## src/rtl/fetch_arb_if.sv

```systemverilog
// fetch_arb_if: handshake bundle between NUM_REQ cache controllers, the
// fetch arbiter and the shared line-fetch/writeback engine.
//   req_*  : per-requester fetch_req/cmd/tag/addr in, fetch_gnt/done out
//   eng_*  : single request/cmd/tag/addr toward the engine, gnt/done back
// slave  = arbiter view, master = requesters + engine (testbench) view.
interface fetch_arb_if #(
  parameter int NUM_REQ = 2,
  parameter int TW      = 2,
  parameter int AW      = 32
);
  logic [NUM_REQ-1:0]    req_fetch;
  logic [2*NUM_REQ-1:0]  req_cmd;
  logic [TW*NUM_REQ-1:0] req_tag;
  logic [AW*NUM_REQ-1:0] req_addr;
  logic [NUM_REQ-1:0]    req_gnt;
  logic [NUM_REQ-1:0]    req_done;
  logic                  eng_req;
  logic [1:0]            eng_cmd;
  logic [TW-1:0]         eng_tag;
  logic [AW-1:0]         eng_addr;
  logic                  eng_gnt;
  logic                  eng_done;

  modport slave (
    input  req_fetch, req_cmd, req_tag, req_addr, eng_gnt, eng_done,
    output req_gnt, req_done, eng_req, eng_cmd, eng_tag, eng_addr
  );

  modport master (
    output req_fetch, req_cmd, req_tag, req_addr, eng_gnt, eng_done,
    input  req_gnt, req_done, eng_req, eng_cmd, eng_tag, eng_addr
  );
endinterface

```

## src/rtl/fetch_arb.sv

```systemverilog
// fetch_arb: round-robin owner of the single line-fetch engine.
// Ports:
//   clk, rst     clock, synchronous active-high reset
//   bus          fetch_arb_if.slave (requester and engine handshakes)
//   busy         arbiter not idle
//   err_timeout  sticky watchdog flag, engine did not finish in time
// Flow: IDLE picks a winner scanning from rr_ptr, ISSUE holds eng_req with
// the latched cmd/tag/addr until eng_gnt, WAIT_DONE waits for eng_done and
// then advances rr_ptr past the owner. One fetch outstanding at a time.

// Per-requester decode of the combinational gnt/done strobes.
module fetch_arb_lane #(
  parameter int OW  = 1,
  parameter int IDX = 0
) (
  input  logic [OW-1:0] owner,
  input  logic          in_issue,
  input  logic          in_wait,
  input  logic          eng_gnt,
  input  logic          eng_done,
  output logic          gnt,
  output logic          done
);
  logic hit;
  assign hit  = (owner == OW'(IDX));
  assign gnt  = hit & in_issue & eng_gnt;
  assign done = hit & in_wait & eng_done;
endmodule

module fetch_arb #(
  parameter int addr_width  = 32,
  parameter int list_depth  = 4,
  parameter int NUM_REQ     = 2,
  parameter int TIMEOUT_CYC = 1024,
  localparam int TW  = $clog2(list_depth),
  localparam int OW  = $clog2(NUM_REQ),
  localparam int WDW = $clog2(TIMEOUT_CYC + 1)
) (
  input  logic         clk,
  input  logic         rst,
  fetch_arb_if.slave   bus,
  output logic         busy,
  output logic         err_timeout
);
  typedef enum logic [1:0] {IDLE, ISSUE, WAIT_DONE} state_e;

  state_e                state_q, state_d;
  logic [OW-1:0]         rr_q, rr_d;
  logic [OW-1:0]         owner_q, owner_d;
  logic [1:0]            cmd_q, cmd_d;
  logic [TW-1:0]         tag_q, tag_d;
  logic [addr_width-1:0] addr_q, addr_d;
  logic [WDW-1:0]        wd_q, wd_d;
  logic                  err_q, err_d;

  // Round-robin search: first requester at or after rr_ptr, wrapping.
  logic          found;
  logic [OW-1:0] win;
  logic [OW:0]   sum;
  logic [OW-1:0] idx;

  always_comb begin
    found = 1'b0;
    win   = rr_q;
    sum   = '0;
    idx   = '0;
    for (int k = 0; k < NUM_REQ; k++) begin
      sum = {1'b0, rr_q} + (OW+1)'(k);
      if (sum >= (OW+1)'(NUM_REQ)) sum = sum - (OW+1)'(NUM_REQ);
      idx = sum[OW-1:0];
      if (!found && bus.req_fetch[idx]) begin
        found = 1'b1;
        win   = idx;
      end
    end
  end

  always_comb begin
    state_d = state_q;
    rr_d    = rr_q;
    owner_d = owner_q;
    cmd_d   = cmd_q;
    tag_d   = tag_q;
    addr_d  = addr_q;
    wd_d    = wd_q;
    err_d   = err_q;
    case (state_q)
      IDLE: begin
        if (found) begin
          state_d = ISSUE;
          owner_d = win;
          cmd_d   = bus.req_cmd[2*win +: 2];
          tag_d   = bus.req_tag[TW*win +: TW];
          addr_d  = bus.req_addr[addr_width*win +: addr_width];
        end
      end
      // Request stays committed even if the owner drops req_fetch here.
      ISSUE: begin
        if (bus.eng_gnt) begin
          state_d = WAIT_DONE;
          wd_d    = '0;
        end
      end
      WAIT_DONE: begin
        if (bus.eng_done) begin
          state_d = IDLE;
          rr_d    = (owner_q == OW'(NUM_REQ-1)) ? '0 : owner_q + OW'(1);
        end else begin
          // Flag on the TIMEOUT_CYC-th waiting cycle, keep waiting.
          if (wd_q == WDW'(TIMEOUT_CYC-1)) err_d = 1'b1;
          if (wd_q != WDW'(TIMEOUT_CYC))   wd_d  = wd_q + WDW'(1);
        end
      end
      default: state_d = IDLE;
    endcase
  end

  always_ff @(posedge clk) begin
    if (rst) begin
      state_q <= IDLE;
      rr_q    <= '0;
      owner_q <= '0;
      cmd_q   <= '0;
      tag_q   <= '0;
      addr_q  <= '0;
      wd_q    <= '0;
      err_q   <= 1'b0;
    end else begin
      state_q <= state_d;
      rr_q    <= rr_d;
      owner_q <= owner_d;
      cmd_q   <= cmd_d;
      tag_q   <= tag_d;
      addr_q  <= addr_d;
      wd_q    <= wd_d;
      err_q   <= err_d;
    end
  end

  logic [NUM_REQ-1:0] gnt_v, done_v;

  for (genvar i = 0; i < NUM_REQ; i++) begin : g_lane
    fetch_arb_lane #(.OW(OW), .IDX(i)) u_lane (
      .owner    (owner_q),
      .in_issue (state_q == ISSUE),
      .in_wait  (state_q == WAIT_DONE),
      .eng_gnt  (bus.eng_gnt),
      .eng_done (bus.eng_done),
      .gnt      (gnt_v[i]),
      .done     (done_v[i])
    );
  end

  assign bus.req_gnt  = gnt_v;
  assign bus.req_done = done_v;
  assign bus.eng_req  = (state_q == ISSUE);
  assign bus.eng_cmd  = cmd_q;
  assign bus.eng_tag  = tag_q;
  assign bus.eng_addr = addr_q;
  assign busy         = (state_q != IDLE);
  assign err_timeout  = err_q;
endmodule
```

## src/flat_wrapper.sv

```systemverilog
// flat-port wrapper written by rule: the top's interface ports become plain ports
module fetch_arb_flat 
#(
  parameter int addr_width  = 32,
  parameter int list_depth  = 4,
  parameter int NUM_REQ     = 2,
  parameter int TIMEOUT_CYC = 1024,
  localparam int TW  = $clog2(list_depth),
  localparam int OW  = $clog2(NUM_REQ),
  localparam int WDW = $clog2(TIMEOUT_CYC + 1)
)
  (clk, rst, busy, err_timeout, bus_req_fetch, bus_req_cmd, bus_req_tag, bus_req_addr, bus_eng_gnt, bus_eng_done, bus_req_gnt, bus_req_done, bus_eng_req, bus_eng_cmd, bus_eng_tag, bus_eng_addr);
  fetch_arb_if #(.NUM_REQ(NUM_REQ)) bus_i ();
  input  logic clk;
  input  logic rst;
  output logic busy;
  output logic err_timeout;
  input wire logic [$bits(bus_i.req_fetch)-1:0] bus_req_fetch;
  input wire logic [$bits(bus_i.req_cmd)-1:0] bus_req_cmd;
  input wire logic [$bits(bus_i.req_tag)-1:0] bus_req_tag;
  input wire logic [$bits(bus_i.req_addr)-1:0] bus_req_addr;
  input wire logic [$bits(bus_i.eng_gnt)-1:0] bus_eng_gnt;
  input wire logic [$bits(bus_i.eng_done)-1:0] bus_eng_done;
  output wire logic [$bits(bus_i.req_gnt)-1:0] bus_req_gnt;
  output wire logic [$bits(bus_i.req_done)-1:0] bus_req_done;
  output wire logic [$bits(bus_i.eng_req)-1:0] bus_eng_req;
  output wire logic [$bits(bus_i.eng_cmd)-1:0] bus_eng_cmd;
  output wire logic [$bits(bus_i.eng_tag)-1:0] bus_eng_tag;
  output wire logic [$bits(bus_i.eng_addr)-1:0] bus_eng_addr;
  assign bus_i.req_fetch = bus_req_fetch;
  assign bus_i.req_cmd = bus_req_cmd;
  assign bus_i.req_tag = bus_req_tag;
  assign bus_i.req_addr = bus_req_addr;
  assign bus_i.eng_gnt = bus_eng_gnt;
  assign bus_i.eng_done = bus_eng_done;
  assign bus_req_gnt = bus_i.req_gnt;
  assign bus_req_done = bus_i.req_done;
  assign bus_eng_req = bus_i.eng_req;
  assign bus_eng_cmd = bus_i.eng_cmd;
  assign bus_eng_tag = bus_i.eng_tag;
  assign bus_eng_addr = bus_i.eng_addr;
  fetch_arb #(.addr_width(addr_width), .list_depth(list_depth), .NUM_REQ(NUM_REQ), .TIMEOUT_CYC(TIMEOUT_CYC)) u_core (.clk(clk), .rst(rst), .bus(bus_i), .busy(busy), .err_timeout(err_timeout));
endmodule
```

## config.mk

```make
export PLATFORM = asap7
export DESIGN_NAME = fetch_arb_flat
export DESIGN_NICKNAME = d
export VERILOG_FILES = /design/src/rtl/fetch_arb_if.sv /design/src/rtl/fetch_arb.sv /design/src/flat_wrapper.sv
export SDC_FILE = /design/constraint.sdc
export NUM_CORES = 1
export LEC_CHECK = 0
export ABC_AREA = 1
export BUFFER_PORTS_ARGS = -buffer_cell BUFx2_ASAP7_75t_R
export CORE_MARGIN = 3
export CORE_UTILIZATION = 44
export CORNER = BC
export CTS_CLUSTER_SIZE = 30
export DETAILED_ROUTE_END_ITERATION = 8
export PLACE_DENSITY = 0.79
export SLEW_MARGIN = 20
export SYNTH_ARGS = -nofsm -noshare
export SYNTH_HDL_FRONTEND = slang
export SYNTH_HIERARCHICAL = 1
export SYNTH_MINIMUM_KEEP_SIZE = 0
export SYNTH_SLANG_ARGS = --single-unit
```

## constraint.sdc

```tcl
# times in ps, capacitances in fF
create_clock -name clk -period 360 [get_ports clk]
set_clock_uncertainty 20 [all_clocks]
set_input_delay 72 -clock clk [delete_from_list [all_inputs] [get_ports clk]]
set_output_delay 72 -clock clk [all_outputs]
set_load 1 [all_outputs]
```

==> results of run 1 <==
==> where the power goes <==
| group | leakage, nW | internal (mW) | switching (mW) |
|---|---|---|---|
| Sequential | 8.39 | 0.248 | 0.0173 |
| Combinational | 21.3 | 0.0839 | 0.0968 |
| Clock | 0.315 | 0.0225 | 0.0723 |
| Total | 30.0 | 0.354 | 0.187 |
==> layer usage <==
layer	part of all wire	vias to the layer above	track usage	wire length (um)
M1	-	1468	-	-
M2	0.28	1780	0.0841	340
M3	0.36	213	0.0824	440
M4	0.23	72	0.0705	282
M5	0.13	0	0.0397	153
M6	0	0	0	0
M7	0	-	0	0
==> area by class of cell <==
type | instances | area [um2]
clock buffer | 5 | 0.365
clock inverter | 2 | 0.146
fill | 550 | 45.7
inverter | 97 | 4.34
multi-input combinational | 221 | 26.3
sequential | 52 | 15.2
tap | 74 | 2.16
timing repair buffer | 126 | 9.39
==> cell usage in the layout (no fill, tap or decap), drive strengths merged <==
master / count
XOR2: 4
NAND2: 62
OR2: 1
INV: 99
OAI21: 14
AND3: 3
AOI211: 1
OA211: 1
AO21: 1
BUF: 131
AOI221: 36
OA21: 39
AO31: 1
DFFHQN: 52
AND2: 3
AOI21: 15
MAJ: 1
NOR2: 35
NAND3: 4
==> sequential cells by signal, summed over array words and instances (netlist names) <==
signal               flops
u_core/bus.eng_cmd       2
u_core/bus.eng_addr     32
u_core/rr_q              1
u_core/owner_q           1
u_core/state_q           2
u_core/err_timeout       1
u_core/wd_q             11
u_core/bus.eng_tag       2
==> critical path: stages (launching register included) <==
cell and delay, ps:
DFFHQNx1_ASAP7_75t_R 54, INVx2_ASAP7_75t_R 14, NOR2x2_ASAP7_75t_R 19, NAND2x1_ASAP7_75t_R 18
NOR2x1_ASAP7_75t_R 9, BUFx2_ASAP7_75t_R 16
==> stage by stage <==
stage / util / setup slack, ps / power, mW / std cells
finish: 0.558 / 93.4 / 0.541 / 577
global route: 0.558 / 86.2 / 0.559 / 577
CTS: 0.558 / 92.6 / 0.545 / 577
detailed placement: 0.553 / 100 / 0.455 / 570
global placement: 0.553 / 103 / 0.454 / 570
floorplan: - / 149 / 0.400 / 393
==> Yosys cell counts, types with 2 or more instances <==
cell type and n:
NAND2x2_ASAP7_75t_R 2, AOI221x1_ASAP7_75t_R 36, NOR2x1_ASAP7_75t_R 31, INVx2_ASAP7_75t_R 2, AND2x2_ASAP7_75t_R 3, INVx1_ASAP7_75t_R 93
XOR2x2_ASAP7_75t_R 4, NAND2x1_ASAP7_75t_R 60, BUFx3_ASAP7_75t_R 3, NOR2x2_ASAP7_75t_R 4, OA21x2_ASAP7_75t_R 39, DFFHQNx1_ASAP7_75t_R 52
AND3x1_ASAP7_75t_R 3, AOI21x1_ASAP7_75t_R 15, BUFx2_ASAP7_75t_R 19, OAI21x1_ASAP7_75t_R 14, NAND3x1_ASAP7_75t_R 4
==> worst paths after layout <==
| check | depth (start not counted) | to | startpoint |
|---|---|---|---|
| min reg2reg | 1 | u_core/bus.eng_addr[22] | u_core/bus.eng_addr[22] |
| max reg2reg | 7 | u_core/wd_q[5] | u_core/state_q[0] |
| max | 5 | bus_req_done[0] | u_core/state_q[0] |
| min | 1 | u_core/bus.eng_addr[22] | u_core/bus.eng_addr[22] |
==> logic make-up after synthesis <==
family	share of synthesized area
buf+inv	0.129
flops	0.319
xor+xnor	0.0135
compound gates	0.322
fa+ha+maj	0.00276
simple gates	0.214
==> impl_results.rst, run 1 <==
.. list-table::
   :header-rows: 1

   * - Metric
     - Value
   * - Status
     - completed
   * - Fraction of layout cells with a size suffix above 1
     - 0.384
   * - GPL Wtd Cong
     - 0.543
   * - Total clock sinks
     - 52
   * - Portion of the post-synthesis area used by sequential elements
     - 0.319
   * - Unrepaired setup endpoints after global routing
     - no
   * - Number of buffers inserted during clock tree synthesis
     - 5
   * - Post-DR vias/cell
     - 6.12
   * - Final critical path time including I/O delays and setup
     - 267 ps
   * - Avg Inst Size Synth
     - 0.121 um2
   * - Final Hold Violating Endpoints
     - 0
   * - Count of routing violations after the opening detailed-route iteration
     - 67
   * - Number of rows in the core area
     - 37
   * - Final count of pins violating max slew
     - 0
   * - Maximum clock path buffer count
     - 2
   * - Total of cells resized after clock tree synthesis
     - 0
   * - Required time at the worst-slack endpoint
     - 268 ps
   * - Worst EP arrival
     - 175 ps
   * - Number of setup buffers added after CTS
     - 0
   * - Cells after Synth
     - 393
   * - Worst slew margin relative to its limit
     - 0.703
   * - Synth top area share
     - 0.319
   * - Max capacitance violation total
     - 0
   * - Critical Path Source Type
     - register
   * - Biggest area consumer among synthesized cells
     - DFFHQNx1_ASAP7_75t_R
   * - DR vias
     - 3533
   * - Register-to-register setup slack
     - 99 ps
   * - Worst-path fanout max
     - 8
   * - HPWL after detailed placement
     - 1000 um
   * - TritonCTS clock tree
     - built
   * - Vias in the first global route
     - 3572
   * - Final standard cell area without fillers
     - 57.8 um2
   * - Clock-pin transition on the worst setup and hold timing paths
     - 34 ps
   * - H-tree depth reported by CTS
     - 2
   * - Total of buffers placed on input and output ports
     - 120
   * - Maximum number of pins on one net before global-route repair
     - 38
   * - Leakage
     - 30.0 nW
   * - Syn Nets
     - 471
   * - Pin slew with the least headroom to its limit
     - 95.0 ps
   * - Mapped cell area
     - 47.6 um2
   * - IO Count
     - 121
   * - Die extent in x
     - 16.4 um
   * - Die footprint
     - 269 um2
   * - Count of final setup violators
     - 0
   * - Routed len/inst
     - 2.11 um
   * - Area overhead of the layout relative to synthesis
     - 21.6%
   * - Kind of end point of the critical path
     - primary output
   * - Top post-synthesis cells by area
     - DFFHQNx1_ASAP7_75t_R (32%), AOI221x1_ASAP7_75t_R (15%), NAND2x1_ASAP7_75t_R (11%)
   * - Initial core utilization
     - 0.459
   * - Ys flop type
     - DFFHQNx1_ASAP7_75t_R
   * - Crit share post-route
     - 0.741
   * - Sum Neg Setup Slack
     - 0 ps
   * - Combined global-route utilization of all metal layers
     - 0.0544
   * - Highest achievable clock rate
     - 3.75 GHz
   * - Count of inserted antenna diode cells
     - 0
   * - Overall overflow remaining after global route
     - 0
   * - Count of different cell masters after synthesis
     - 26
   * - Placement Cell Area
     - 57.3 um2
   * - Proportion of synthesized flip-flops having asynchronous set or reset
     - 0
   * - Pwr dens
     - 9350 nW/um2
   * - Largest vdd supply drop
     - 3.40 mV
   * - Worst Hold Slack
     - 24.5 ps
   * - Number of nets in the finished design
     - 581
   * - Count of yosys warnings during synthesis
     - 35
   * - Core region area
     - 104 um2
   * - Clock Root Buffer
     - BUFx2_ASAP7_75t_R
   * - Global-route wire length before repair
     - 1850 um
   * - First-pass DRT Iterations
     - 4
   * - Post-route antenna net violation count
     - 0
   * - Hold buffer count at cts
     - 0
   * - Number of synthesized register bits
     - 52
   * - Source-to-sink clock delay at the later pin of the worst-skew pair
     - 44 ps
   * - Die span in y
     - 16.4 um
   * - Remaining DRCs
     - 0
   * - Kind of critical path
     - register to primary output
   * - Min-delay worst type
     - register to register
   * - Wire length reported by the detailed router
     - 1220 um
(Power assumes the default switching activity.)
==> run 2: changes to the inputs <==
ABC_AREA = 0   (was 1)
PLACE_DENSITY = 0.81   (was 0.79)
clock period = 275 ps   (was 360 ps; I/O delays follow)
==> run 2 against run 1 <==
Net effect:
- core utilization grew 1.8 points
- clock-buffer cell count up 1
- via count down 4.7%
- register-to-register slack worse by 44 ps
- clock power is 43% higher
- routed wire length is 6.5% lower
- critical path depth is 1 lower
- sequential power rose by 29%
- design area is 13% lower
- synthesized cell count decreased by 11%
- power is 27% higher
- hold slack lost 21 ps
- critical endpoint is now bus_req_done[1]
- largest power group unchanged
==> impl_results.rst, run 2 <==
.. list-table::
   :header-rows: 1

   * - Metric
     - Value
   * - Portion of the post-synthesis area used by sequential elements
     - 0.375 (+0.0565)
   * - Worst Slack Setup Final
     - 6.16 ps (-87.2 ps)
   * - Wire length reported by the detailed router
     - 1140 um (-6.5%)
   * - Kind of end point of the critical path
     - primary output
   * - Die footprint
     - 243 um2 (-9.7%)
   * - Final count of pins violating max slew
     - 0 (unchanged)
   * - Placed cell count
     - 521 (-8.6%)
   * - Status
     - completed
   * - Total of buffers placed on input and output ports
     - 120 (unchanged)
   * - Pwr dens
     - 13600 nW/um2 (+45%)
   * - Worst Hold Slack
     - 3.39 ps (-21.1 ps)
   * - Source-to-sink clock delay at the later pin of the worst-skew pair
     - 45 ps (+2 ps)
   * - Remaining DRCs
     - 0 (unchanged)
   * - Synth top area share
     - 0.375 (+0.0565)
   * - Final non-filler cell total
     - 529 (-8.3%)
   * - Final Hold Violating Endpoints
     - 0 (unchanged)
   * - Sw frac
     - 0.304 (-0.0407)
   * - DR vias
     - 3366 (-4.7%)
   * - Required time at the worst-slack endpoint
     - 200 ps (-68 ps)
   * - Largest vdd supply drop
     - 2.96 mV (-13%)
   * - Die extent in x
     - 15.6 um (-5.0%)
   * - Total of cells resized after clock tree synthesis
     - 0 (unchanged)
   * - Leakage
     - 31.0 nW (+3.4%)
   * - Pin slew with the least headroom to its limit
     - 117 ps (+22.1 ps)
   * - Most frequent cells in the layout
     - BUFx2_ASAP7_75t_R (125), INVx1_ASAP7_75t_R (60), DFFHQNx1_ASAP7_75t_R (52)
   * - Count of final setup violators
     - 0 (unchanged)
   * - Crit share post-route
     - 0.978
   * - Number of nets in the finished design
     - 538 (-7.4%)
   * - Most instantiated library cell after synthesis
     - INVx1_ASAP7_75t_R
   * - Count of routing violations after the opening detailed-route iteration
     - 79 (+18%)
   * - Cells after Synth
     - 351 (-11%)
   * - Combinational cell fraction of total power
     - 0.303 (-0.031)
   * - Net switching power of the design
     - 209 uW (+12%)
   * - Worst slew margin relative to its limit
     - 0.634 (-0.0689)
   * - Die span in y
     - 15.6 um (-5.0%)
   * - Final critical path time including I/O delays and setup
     - 269 ps
   * - Routed len/inst
     - 2.15 um (+2.0%)
   * - Ys flop type
     - DFFHQNx1_ASAP7_75t_R
   * - Sum Neg Setup Slack
     - 0 ps (unchanged)
   * - First-pass DRT Iterations
     - 4 (unchanged)
   * - Global-route wire length before repair
     - 1690 um (-8.6%)
   * - Clock Root Buffer
     - BUFx2_ASAP7_75t_R
   * - Fraction of layout cells with a size suffix above 1
     - 0.488 (+0.104)
   * - Highest achievable clock rate
     - 3.72 GHz
   * - Kind of critical path
     - register to primary output
   * - IO Count
     - 121 (unchanged)
   * - Biggest area consumer among synthesized cells
     - DFFHQNx1_ASAP7_75t_R
   * - Vias in the first global route
     - 3145 (-12%)
   * - Top post-synthesis cells by area
     - DFFHQNx1_ASAP7_75t_R (38%), OA211x2_ASAP7_75t_R (11%), AO21x1_ASAP7_75t_R (9.7%)
   * - Combined global-route utilization of all metal layers
     - 0.0542 (-0.000162)
   * - Overall overflow remaining after global route
     - 0 (unchanged)
   * - Commonest cells in the netlist
     - INVx1_ASAP7_75t_R (60), DFFHQNx1_ASAP7_75t_R (52), AO21x1_ASAP7_75t_R (45), NAND2x1_ASAP7_75t_R (39), OA211x2_ASAP7_75t_R (39)
   * - Worst EP arrival
     - 194 ps (+19 ps)
   * - Fraction of the core area covered by cells at the end of the flow
     - 0.577 (+0.0182)
   * - Total clock sinks
     - 52 (unchanged)
   * - Power Internal
     - 477 uW (+35%)
   * - Power share of the sequential group
     - 0.498 (+0.007)
   * - Max capacitance violation total
     - 0 (unchanged)
   * - Unrepaired setup endpoints after global routing
     - no
   * - Mapped cell area
     - 40.4 um2 (-15%)
   * - Hold buffer count at cts
     - 0 (unchanged)
   * - Number of rows in the core area
     - 34 (-8.1%)
   * - HPWL after detailed placement
     - 901 um (-10%)
   * - Min-delay worst type
     - input pin to register
   * - Count of inserted antenna diode cells
     - 0 (unchanged)
   * - Syn Nets
     - 429 (-8.9%)
   * - Number of buffers inserted during clock tree synthesis
     - 5 (unchanged)
   * - Most frequent standard cell in the layout excluding fill and tap cells
     - BUFx2_ASAP7_75t_R
   * - Worst-path fanout max
     - 13 (+5)
   * - Maximum clock path buffer count
     - 2 (unchanged)
   * - Area overhead of the layout relative to synthesis
     - 25.2%
   * - Critical Path Source Type
     - register
   * - Initial core utilization
     - 0.461 (+0.00130)
   * - Pre-CTS worst setup slack
     - 43.0 ps (-57.2 ps)
   * - Number of setup buffers added after CTS
     - 0 (unchanged)
   * - Fill cell instance count of the final layout
     - 524 (-4.7%)
   * - Maximum number of pins on one net before global-route repair
     - 76 (+100%)
   * - Proportion of synthesized flip-flops having asynchronous set or reset
     - 0 (unchanged)
   * - Count of yosys warnings during synthesis
     - 35 (unchanged)
   * - GPL Wtd Cong
     - 0.539 (-0.68%)
   * - Number of synthesized register bits
     - 52 (unchanged)
   * - Clock-pin transition on the worst setup and hold timing paths
     - 39 ps (+5 ps)
   * - TritonCTS clock tree
     - built
   * - Number of flip-flops in the largest register
     - 32 (unchanged)
   * - Core region area
     - 87.7 um2 (-15%)
   * - H-tree depth reported by CTS
     - 2 (unchanged)
   * - Post-DR vias/cell
     - 6.36 (+3.9%)
   * - Post-route antenna net violation count
     - 0 (unchanged)
   * - Clock group share of total power
     - 0.198 (+0.023)
   * - Count of different cell masters after synthesis
     - 24 (-7.7%)
   * - Avg Inst Size Synth
     - 0.115 um2 (-4.9%)
==> run 2: per-layer routing <==
| metal | GRT usage | routed length [um] |
|---|---|---|
| M4 | 0.0519 | 226 |
| M5 | 0.0344 | 104 |
| M3 | 0.0818 | 410 |
| M2 | 0.105 | 396 |
| M6 | 0 | 0 |
| M7 | 0 | 0 |
==> run 2: power by group through the flow <==
stage	Sequential, mW	Clock [mW]	Combinational [mW]
final	0.342	0.136	0.208
after global routing	0.343	0.146	0.220
after global placement	0.352	0	0.207
after CTS	0.342	0.138	0.210
after detailed placement	0.352	0	0.209
after floorplan	0.350	0	0.144
==> run 2: layout make-up <==
class                           count  area [um2]  area share
Multi-Input combinational cell    216        21.0       0.414
Sequential cell                    52        15.2       0.300
Timing Repair Buffer              124        9.16       0.181
Inverter                           61        2.68      0.0530
Tap cell                           68        1.98      0.0392
Clock buffer                        6       0.481     0.00951
Clock inverter                      2       0.175     0.00346
==> run 2: worst paths after layout <==
kind,start,slack (ps),cells after the start,endpoint
worst max-delay path,u_core/state_q[1],6,4,bus_req_done[1]
worst min-delay path,rst,3,2,u_core/state_q[0]
worst min register to register,u_core/err_timeout,19,1,u_core/err_timeout
worst max register to register,u_core/wd_q[0],55,5,u_core/wd_q[7]
==> run 2: cells by family after synthesis <==
kind of cell	share of synthesized area
AO/OA/AOI/OAI	0.261
flip-flops	0.375
AND/OR/NAND/NOR	0.250
adder cells (fa/ha/maj)	0.00649
buffers and inverters	0.107
==> run 2: critical path: stages, from the launching register on <==
cell and delay, ps:
DFFHQNx1_ASAP7_75t_R 55, INVx1_ASAP7_75t_R 20, AND2x2_ASAP7_75t_R 32, AND3x2_ASAP7_75t_R 25, BUFx2_ASAP7_75t_R 14
==> run 2: through the flow <==
stage / power (mW) / cell area, um2
final: 0.686 / 50.6
after CTS: 0.689 / 50.6
after floorplan: 0.494 / 40.4
after global routing: 0.709 / 50.6
after global placement: 0.559 / 49.9
after detailed placement: 0.560 / 49.9
==> run 3: changes to the inputs <==
CORE_UTILIZATION = 51   (was 44)
PLACE_DENSITY = 0.9   (was 0.81)
==> run 3 against run 2 <==
Net effect:
- global-route usage increased by 0.37 points
- largest cell class unchanged
- power shrank 1.0%
- design area is 0.17% lower
- via count grew 0.80%
- critical path type unchanged
==> impl_results.rst, run 3 (synthesis results as in run 2) <==
.. list-table::
   :header-rows: 1

   * - Metric
     - Value
   * - Die extent in x
     - 14.9 um (-4.4%)
   * - Pwr dens
     - 13400 nW/um2 (-0.87%)
   * - Area overhead of the layout relative to synthesis
     - 25.0%
   * - Remaining DRCs
     - 0 (unchanged)
   * - Maximum number of pins on one net before global-route repair
     - 40 (-47%)
   * - Global-route wire length before repair
     - 1670 um (-1.4%)
   * - Wl on M2
     - 388 um (-2.0%)
   * - Leakage
     - 31.1 nW (about the same)
   * - Most frequent cells in the layout
     - BUFx2_ASAP7_75t_R (127), INVx1_ASAP7_75t_R (60), DFFHQNx1_ASAP7_75t_R (52)
   * - Pin slew with the least headroom to its limit
     - 120 ps (+2.43 ps)
   * - Count of final setup violators
     - 0 (unchanged)
   * - IO Count
     - 121 (unchanged)
   * - Footprint of the multi-input gates
     - 21.0 um2 (unchanged)
   * - Register-to-register setup slack
     - 53 ps (-2 ps)
   * - Worst slew margin relative to its limit
     - 0.626 (-0.00760)
   * - Crit share post-route
     - 0.952 (-0.0256)
   * - Pre-CTS worst setup slack
     - 43.8 ps (+0.813 ps)
   * - Number of setup buffers added after CTS
     - 0 (unchanged)
   * - Die span in y
     - 14.9 um (-4.4%)
   * - First-pass DRT Iterations
     - 3 (-1)
   * - Clock-pin transition on the worst setup and hold timing paths
     - 33 ps (-6 ps)
   * - Number of flip-flops in the largest register
     - 32 (unchanged)
   * - Unrepaired setup endpoints after global routing
     - no
   * - Routed len/inst
     - 2.10 um (-2.6%)
   * - Total of cells resized after clock tree synthesis
     - 0 (unchanged)
   * - Fraction of layout cells with a size suffix above 1
     - 0.488 (unchanged)
   * - Post-DR vias/cell
     - 6.46 (+1.6%)
   * - TritonCTS clock tree
     - built
   * - Sum Neg Setup Slack
     - 0 ps (unchanged)
   * - Max Used Layer
     - M5
   * - Footprint of the flip-flops and latches
     - 15.2 um2 (unchanged)
   * - H-tree depth reported by CTS
     - 2 (unchanged)
   * - Worst Slack Setup Final
     - 13.2 ps (+7.03 ps)
   * - Die footprint
     - 222 um2 (-8.6%)
   * - Maximum clock path buffer count
     - 2 (unchanged)
   * - Slowest Stage Delay on Critical Path
     - 53 ps (-2 ps)
   * - Required time at the worst-slack endpoint
     - 200 ps (about the same)
   * - Worst EP arrival
     - 187 ps (-7 ps)
   * - Highest achievable clock rate
     - 3.82 GHz (+2.7%)
   * - Cells along the critical path
     - INVx1 > AND2x2 > AND3x2 > BUFx2
   * - Status
     - completed
   * - Number of buffers inserted during clock tree synthesis
     - 5 (unchanged)
   * - Combined global-route utilization of all metal layers
     - 0.0580 (+0.00375)
   * - Final count of pins violating max slew
     - 0 (unchanged)
   * - Hold buffer count at cts
     - 0 (unchanged)
   * - Total clock sinks
     - 52 (unchanged)
   * - Min-delay worst type
     - input pin to register
   * - Max capacitance violation total
     - 0 (unchanged)
   * - Most frequent standard cell in the layout excluding fill and tap cells
     - BUFx2_ASAP7_75t_R
   * - Source-to-sink clock delay at the later pin of the worst-skew pair
     - 42 ps (-3 ps)
   * - Worst-path fanout max
     - 13 (unchanged)
   * - Final critical path time including I/O delays and setup
     - 262 ps (-7.03 ps)
   * - Fill cell instance count of the final layout
     - 430 (-18%)
   * - Clock Root Buffer
     - BUFx2_ASAP7_75t_R
   * - Number of rows in the core area
     - 32 (-5.9%)
   * - Worst Hold Slack
     - 5.67 ps (+2.28 ps)
   * - Final Hold Violating Endpoints
     - 0 (unchanged)
   * - Largest vdd supply drop
     - 3.20 mV (+7.9%)
   * - Wire length reported by the detailed router
     - 1100 um (-3.3%)
   * - Crit-path slowest cell
     - DFFHQNx1_ASAP7_75t_R
   * - DR vias
     - 3393 (+0.80%)
   * - Count of inserted antenna diode cells
     - 0 (unchanged)
   * - GPL Wtd Cong
     - 0.525 (-2.5%)
   * - Post-route antenna net violation count
     - 0 (unchanged)
   * - Vias in the first global route
     - 3157 (+0.38%)
   * - Kind of critical path
     - register to primary output
   * - Initial core utilization
     - 0.528 (+0.0676)
   * - Overall overflow remaining after global route
     - 0 (unchanged)
   * - Kind of end point of the critical path
     - primary output
   * - Routed M4 length
     - 191 um (-15%)
   * - Core region area
     - 76.5 um2 (-13%)
   * - Total of buffers placed on input and output ports
     - 120 (unchanged)
   * - M3 wirelength from detailed routing
     - 420 um (+2.4%)
   * - Critical Path Source Type
     - register
   * - HPWL after detailed placement
     - 887 um (-1.5%)
   * - Count of routing violations after the opening detailed-route iteration
     - 38 (-52%)
   * - Number of nets in the finished design
     - 538 (unchanged)
[run 3: through the flow]
stage	area [um2]	std cells	util	power, mW
after floorplan	40.4	351	-	0.494
final	50.5	525	0.660	0.679
after CTS	50.5	525	0.660	0.683
after global placement	49.9	517	0.652	0.558
after detailed placement	49.9	517	0.652	0.560
after global routing	50.5	525	0.660	0.700
[run 3: layer usage]
metal / up-vias / track usage
M1: 1393 / -
M2: 1721 / 0.114
M3: 224 / 0.0916
M4: 55 / 0.0496
M5: 0 / 0.0350
M6: 0 / 0
M7: - / 0
[run 3: final timing paths]
path,start,end,cells after the start
setup / recovery,u_core/state_q[1],bus_req_done[1],4
hold / removal,rst,u_core/wd_q[9],2
setup reg to reg,u_core/wd_q[0],u_core/err_timeout,5
hold reg to reg,u_core/err_timeout,u_core/err_timeout,1
[run 3: area by class of cell]
type / count / share of cell area
Multi-Input combinational cell: 216 / 0.415
Sequential cell: 52 / 0.300
Timing Repair Buffer: 124 / 0.182
Inverter: 61 / 0.0531
Tap cell: 64 / 0.0370
Clock buffer: 8 / 0.0124
[run 3: report_power, final]
part / switching (mW) / internal, mW / total (mW)
Sequential: 0.0201 / 0.321 / 0.341
Combinational: 0.0911 / 0.115 / 0.207
Clock: 0.0879 / 0.0428 / 0.131
Total: 0.199 / 0.480 / 0.679
[run 3: worst max-delay path: cells and delay by family, from the launching register on]
| family | cells | cell delay (ps) |
|---|---|---|
| buf+inv | 2 | 33 |
| flops | 1 | 53 |
| simple gates | 2 | 56 |
